--- config.mk ---
export PLATFORM = ihp-sg13g2
export DESIGN_NAME = bcd_serial_addsub
export DESIGN_NICKNAME = d
export VERILOG_FILES = /design/src/rtl/bcd_serial_addsub.sv
export SDC_FILE = /design/constraint.sdc
export NUM_CORES = 1
export LEC_CHECK = 0
export BUFFER_PORTS_ARGS = -buffer_cell sg13g2_buf_2
export CAP_MARGIN = 30
export CORE_MARGIN = 20
export CORE_UTILIZATION = 30
export CTS_CLUSTER_DIAMETER = 50
export DETAILED_ROUTE_END_ITERATION = 7
export GPL_TIMING_DRIVEN = 0
export SLEW_MARGIN = 20
export SYNTH_ARGS = -nofsm -noshare
export SYNTH_HDL_FRONTEND = slang
export SYNTH_SLANG_ARGS = --single-unit
--- constraint.sdc ---
create_clock -name clk -period 1.9 [get_ports clk]
set_clock_uncertainty 0.1 [all_clocks]
set_input_delay 0.285 -clock clk [delete_from_list [all_inputs] [get_ports clk]]
set_output_delay 0.285 -clock clk [all_outputs]
set_load 0.005 [all_outputs]
--- src/rtl/bcd_serial_addsub.sv ---
// Digit-serial BCD adder/subtractor: one digit per clock, LSB first,
// tens-complement subtraction with sign/magnitude result.
// Ports: clk, rst (sync, active-high), start, op (0 add, 1 sub),
//   a/b packed BCD operands; result, sign, overflow, invalid,
//   busy (not IDLE), done (one-cycle pulse when result is valid).
module bcd_serial_addsub #(
    parameter int DIGITS = 4
) (
    input  logic                  clk,
    input  logic                  rst,
    input  logic                  start,
    input  logic                  op,
    input  logic [4*DIGITS-1:0]   a,
    input  logic [4*DIGITS-1:0]   b,
    output logic [4*DIGITS-1:0]   result,
    output logic                  sign,
    output logic                  overflow,
    output logic                  invalid,
    output logic                  busy,
    output logic                  done
);
    localparam int W  = 4 * DIGITS;
    localparam int IW = (DIGITS > 1) ? $clog2(DIGITS) : 1;

    typedef enum logic [2:0] {
        IDLE  = 3'd0,
        CHECK = 3'd1,
        ADD   = 3'd2,
        COMP  = 3'd3,
        DONE  = 3'd4
    } state_t;

    state_t        state, state_nxt;
    logic [W-1:0]  a_q, b_q, work, work_nxt;
    logic          op_q, carry;
    logic [IW-1:0] idx;
    logic [IW+1:0] pos;
    logic          last, bad;
    logic [3:0]    x, y, dig;
    logic [4:0]    s;
    logic          cout;

    assign pos  = {idx, 2'b00};
    assign last = (idx == IW'(DIGITS - 1));

    always_comb begin
        bad = 1'b0;
        for (int i = 0; i < DIGITS; i++) begin
            if (a_q[4*i +: 4] > 4'd9 || b_q[4*i +: 4] > 4'd9)
                bad = 1'b1;
        end
    end

    // Shared digit adder: ADD sums A + B' + c, COMP sums (9 - d) + c.
    always_comb begin
        if (state == COMP) begin
            x = 4'd9 - work[pos +: 4];
            y = 4'd0;
        end else begin
            x = a_q[pos +: 4];
            y = op_q ? (4'd9 - b_q[pos +: 4]) : b_q[pos +: 4];
        end
        s = {1'b0, x} + {1'b0, y} + {4'd0, carry};
        if (s > 5'd9) begin
            dig  = s[3:0] + 4'd6;
            cout = 1'b1;
        end else begin
            dig  = s[3:0];
            cout = 1'b0;
        end
        work_nxt           = work;
        work_nxt[pos +: 4] = dig;
    end

    always_ff @(posedge clk) begin
        if (rst)
            state <= IDLE;
        else
            state <= state_nxt;
    end

    always_comb begin
        state_nxt = state;
        case (state)
            IDLE:    if (start) state_nxt = CHECK;
            CHECK:   state_nxt = bad ? DONE : ADD;
            ADD:     if (last) state_nxt = (op_q && !cout) ? COMP : DONE;
            COMP:    if (last) state_nxt = DONE;
            DONE:    state_nxt = IDLE;
            default: state_nxt = IDLE;
        endcase
    end

    always_comb begin
        busy = (state != IDLE);
        done = (state == DONE);
    end

    always_ff @(posedge clk) begin
        if (rst) begin
            a_q      <= '0;
            b_q      <= '0;
            op_q     <= 1'b0;
            work     <= '0;
            idx      <= '0;
            carry    <= 1'b0;
            result   <= '0;
            sign     <= 1'b0;
            overflow <= 1'b0;
            invalid  <= 1'b0;
        end else begin
            case (state)
                IDLE: begin
                    if (start) begin
                        a_q   <= a;
                        b_q   <= b;
                        op_q  <= op;
                        idx   <= '0;
                        carry <= 1'b0;
                    end
                end
                CHECK: begin
                    // Subtraction is A + (99..9 - B) + 1.
                    carry <= op_q;
                    if (bad) begin
                        result   <= '0;
                        sign     <= 1'b0;
                        overflow <= 1'b0;
                        invalid  <= 1'b1;
                    end
                end
                ADD: begin
                    work  <= work_nxt;
                    carry <= cout;
                    idx   <= last ? '0 : idx + IW'(1);
                    if (last) begin
                        if (!op_q) begin
                            result   <= work_nxt;
                            overflow <= cout;
                            sign     <= 1'b0;
                            invalid  <= 1'b0;
                        end else if (cout) begin
                            result   <= work_nxt;
                            overflow <= 1'b0;
                            sign     <= 1'b0;
                            invalid  <= 1'b0;
                        end else begin
                            // No carry out: A < B, negate the sum.
                            carry <= 1'b1;
                        end
                    end
                end
                COMP: begin
                    work  <= work_nxt;
                    carry <= cout;
                    idx   <= last ? '0 : idx + IW'(1);
                    if (last) begin
                        result   <= work_nxt;
                        sign     <= 1'b1;
                        overflow <= 1'b0;
                        invalid  <= 1'b0;
                    end
                end
                default: ;
            endcase
        end
    end
endmodule

==> impl_metrics.py <==
metrics = {
    "run": {
        "max_cap_violations": 0,
    },
    "grt": {
        "gr-total-overflow": 0,
        "grt_pass1_vias": 4236,
        "antenna_found_initial": 0,
        "grt_pass1_wl_um": 28300,
        "grt_start_max_net_pins": 17,
        "track_usage_pct": 6.02,
    },
    "drt": {
        "dr.pass1.iters": 4,
        "route.vias.total": 4170,
        "drtAntennaViolNets": 0,
        "initialDrtViolationCount": 211,
        "routed_wl_um": 18500,
        "wl_per_cell_um": 25.6,
        "drc_errors": 0,
        "vias_per_cell": 5.75,
        "wl_metal2_um": 10200,
        "metal3_length_um": 7650,
        "route.metal4.wl_um": 651,
    },
    "min_path": {
        "min_from": "a[6]",
        "min_path_type": "in2reg",
        "min_delay_path_depth": 3,
        "min_to": "a_q[6]$_SDFFE_PP0P_",
    },
    "setup_path": {
        "worstSetupStartpointType": "flop",
        "end_kind": "flop",
        "worstPathRequired_ns": 1.96,
        "r2r-start": "idx[0]$_SDFFE_PP0P_",
        "r2r_cells": 16,
        "r2r-end": "result[14]$_SDFFE_PP0P_",
        "ff2ff_setup_slack_ns": -0.32,
        "worst-path-max-fanout": 8,
        "path_class": "reg2reg",
        "crit_arrival_ns": 2.28,
    },
    "floorplan": {
        "nWellTaps": 0,
        "initial_core_util_pct": 30.8,
        "die_area_um2": 41200,
        "dieWidth_um": 203,
        "die_h_um": 203,
        "placementRows": 42,
        "core_um2": 25800,
        "io_pins": 57,
    },
    "timing": {
        "finalWorstSetupSlack_ns": -0.317,
        "fmax_mhz": 451,
        "finalCriticalPeriod_ns": 2.22,
        "tightest_slew_ns": 0.297,
        "relSlewSlack_pct": 88.1,
        "slew_violations": 0,
        "rsz0062_at_grt": "yes",
        "setup_violations": 35,
        "period_share_pct": 117,
        "hold_violations": 0,
        "drv_fanout": 1,
        "holdWs_ns": 0.0567,
    },
    "power": {
        "p_switching_mw": 1.19,
        "p_sw_share_pct": 22.4,
        "p_comb_share_pct": 22.3,
        "intPower_mw": 4.11,
        "total_power_mw": 5.30,
        "power_frac_clock_pct": 34.0,
        "seq_power_share_pct": 43.7,
        "ir_worst_vdd_v": 0.0109,
        "powerDensity_nw_per_um2": 495,
        "p_leak_nw": 1010,
    },
    "cells_and_area": {
        "drive_above_1_share_pct": 19.6,
        "fillers": 1614,
        "areaGrowthSynthToFinish_pct": 34.6,
        "diodes": 0,
        "nNetsFinal": 757,
    },
    "synthesis": {
        "ys_seq_area_share_pct": 45.5,
        "yosysWarnings": 1,
        "synth_top_area_share_pct": 45.5,
        "ys_ff_latch": 74,
        "synth_flop_cell": "dfrbpq_1",
        "netlist_area_um2": 7960,
        "avgSynthCellArea_um2": 15.6,
        "synth_top_cells_by_count": "nand2_1, dfrbpq_1, a21oi_1",
        "synth.area.top_cells": "dfrbpq_1, nand2_1, a21oi_1, mux4_1, o21ai_1",
        "syn_inst": 509,
        "ys_types": 34,
        "synth_top_area_cell": "dfrbpq_1",
        "synth_most_common_cell": "nand2_1",
    },
    "clocking": {
        "tritoncts": "built",
        "clk_latency_ns": 0.30,
        "cts_root_buf": "buf_8",
        "cts_sinks": 74,
        "postCtsHoldBufs": 0,
        "cts_buffers": 17,
        "clk_path_buf_depth": 2,
        "path_clk_slew_ns": 0.03,
        "htreeDepth": 4,
    },
    "outcome": {
        "violations": "fanout limit, setup timing",
        "status": "complete, but fails checks",
    },
    "placed_design": {
        "dp_hpwl_um": 14100,
        "place.gp.congestion": 0.506,
        "portBuffers": 55,
    },
}
-- registers in the layout, indices dropped and copies added (netlist names) --
name and flops:
a_q 16, b_q 16, result 16, work 16
state 3, idx 2, carry 1, invalid 1
op_q 1, overflow 1, sign 1
-- final cells by class --
cell class                      count  area [um^2]  area share [%]
Sequential cell                    74         3630            33.9
Inverter                            9         49.0           0.457
Buffer                             34          381            3.56
Tie cell                           74          537            5.01
Timing Repair Buffer              125         1350            12.6
Clock inverter                      6         32.7           0.305
Multi-Input combinational cell    386         3990            37.3
Clock buffer                       17          749            6.99
-- layer usage --
metal	up-vias	part of all wire [%]	track usage, %
Metal1	2163	-	-
Metal2	1888	55	15.7
Metal3	115	41	9.12
Metal4	4	3.5	0
Metal5	-	0.13	0
-- critical path, cell delays in order, from the launching register on --
cell      delay (ns)
dfrbpq_2        0.22
buf_8           0.09
mux4_1          0.22
xor2_1          0.13
a221oi_1        0.18
buf_2           0.13
a21oi_2         0.09
buf_2           0.10
nor2_2          0.08
o21ai_1         0.10
nand4_1         0.07
nand3_1         0.11
buf_4           0.12
buf_8           0.08
buf_16          0.07
nand3b_1        0.11
a21oi_1         0.08
-- cell usage in the layout (no fill, tap or decap), types with 12 or more instances in the layout --
cell type / instances
nand2_1: 102
tiehi: 74
dfrbpq_1: 72
buf_1: 67
buf_2: 65
a21oi_1: 55
o21ai_1: 38
nor2_1: 29
and2_1: 23
buf_16: 20
buf_8: 16
inv_1: 15
mux4_1: 12
-- power groups by stage --
stage          Combinational, mW  Sequential, mW  Clock [mW]
6_report                    1.18            2.32        1.80
4_1_cts                     1.09            2.32        1.83
5_1_grt                     1.28            2.33        1.89
3_3_place_gp               0.872            2.33           0
2_1_floorplan              0.668            2.31           0
3_5_place_dp               0.912            2.33           0
-- stage by stage --
stage	area, um^2	worst slack (ns)	TNS, ns	std cells	utilization, %
after floorplan	8510	-0.0860	-1.22	582	-
final	10700	-0.317	-8.58	725	41.5
after global routing	10700	-0.443	-12.61	725	41.5
after CTS	10600	-0.284	-6.74	725	41.0
after global placement	9010	-0.394	-10.62	637	34.9
after detailed placement	9190	-1.02	-29.65	662	35.6
-- worst max-delay path by stage --
stage | startpoint | to | slack [ns] | cells past startpoint
after global routing | idx[0]$_SDFFE_PP0P_ | result[14]$_SDFFE_PP0P_ | -0.44 | 16
after floorplan | idx[0]$_SDFFE_PP0P_ | overflow$_SDFFE_PP0P_ | -0.09 | 13
after CTS | idx[0]$_SDFFE_PP0P_ | result[14]$_SDFFE_PP0P_ | -0.28 | 16
after detailed placement | idx[0]$_SDFFE_PP0P_ | result[13]$_SDFFE_PP0P_ | -1.02 | 16
after global placement | idx[0]$_SDFFE_PP0P_ | result[14]$_SDFFE_PP0P_ | -0.39 | 13
final | idx[0]$_SDFFE_PP0P_ | result[14]$_SDFFE_PP0P_ | -0.32 | 16
-- repair_timing --
item | CTS | global route
gates resized for setup | 46 | 22
setup endpoints to repair | 36 | 35
pin swaps | 24 | 24
hold endpoints to repair | 0 | 0
setup buffers | 44 | 10
-- logic make-up after synthesis --
group | count (synthesis) | synth area share, %
other | 1 | 0.0912
AO/OA/AOI/OAI | 122 | 15.0
multiplexers | 18 | 7.11
AND/OR/NAND/NOR | 233 | 24.0
flip-flops | 74 | 45.5
buffers and inverters | 48 | 5.86
XOR/XNOR | 13 | 2.37
Note: power is estimated with default switching activity, not from simulation.
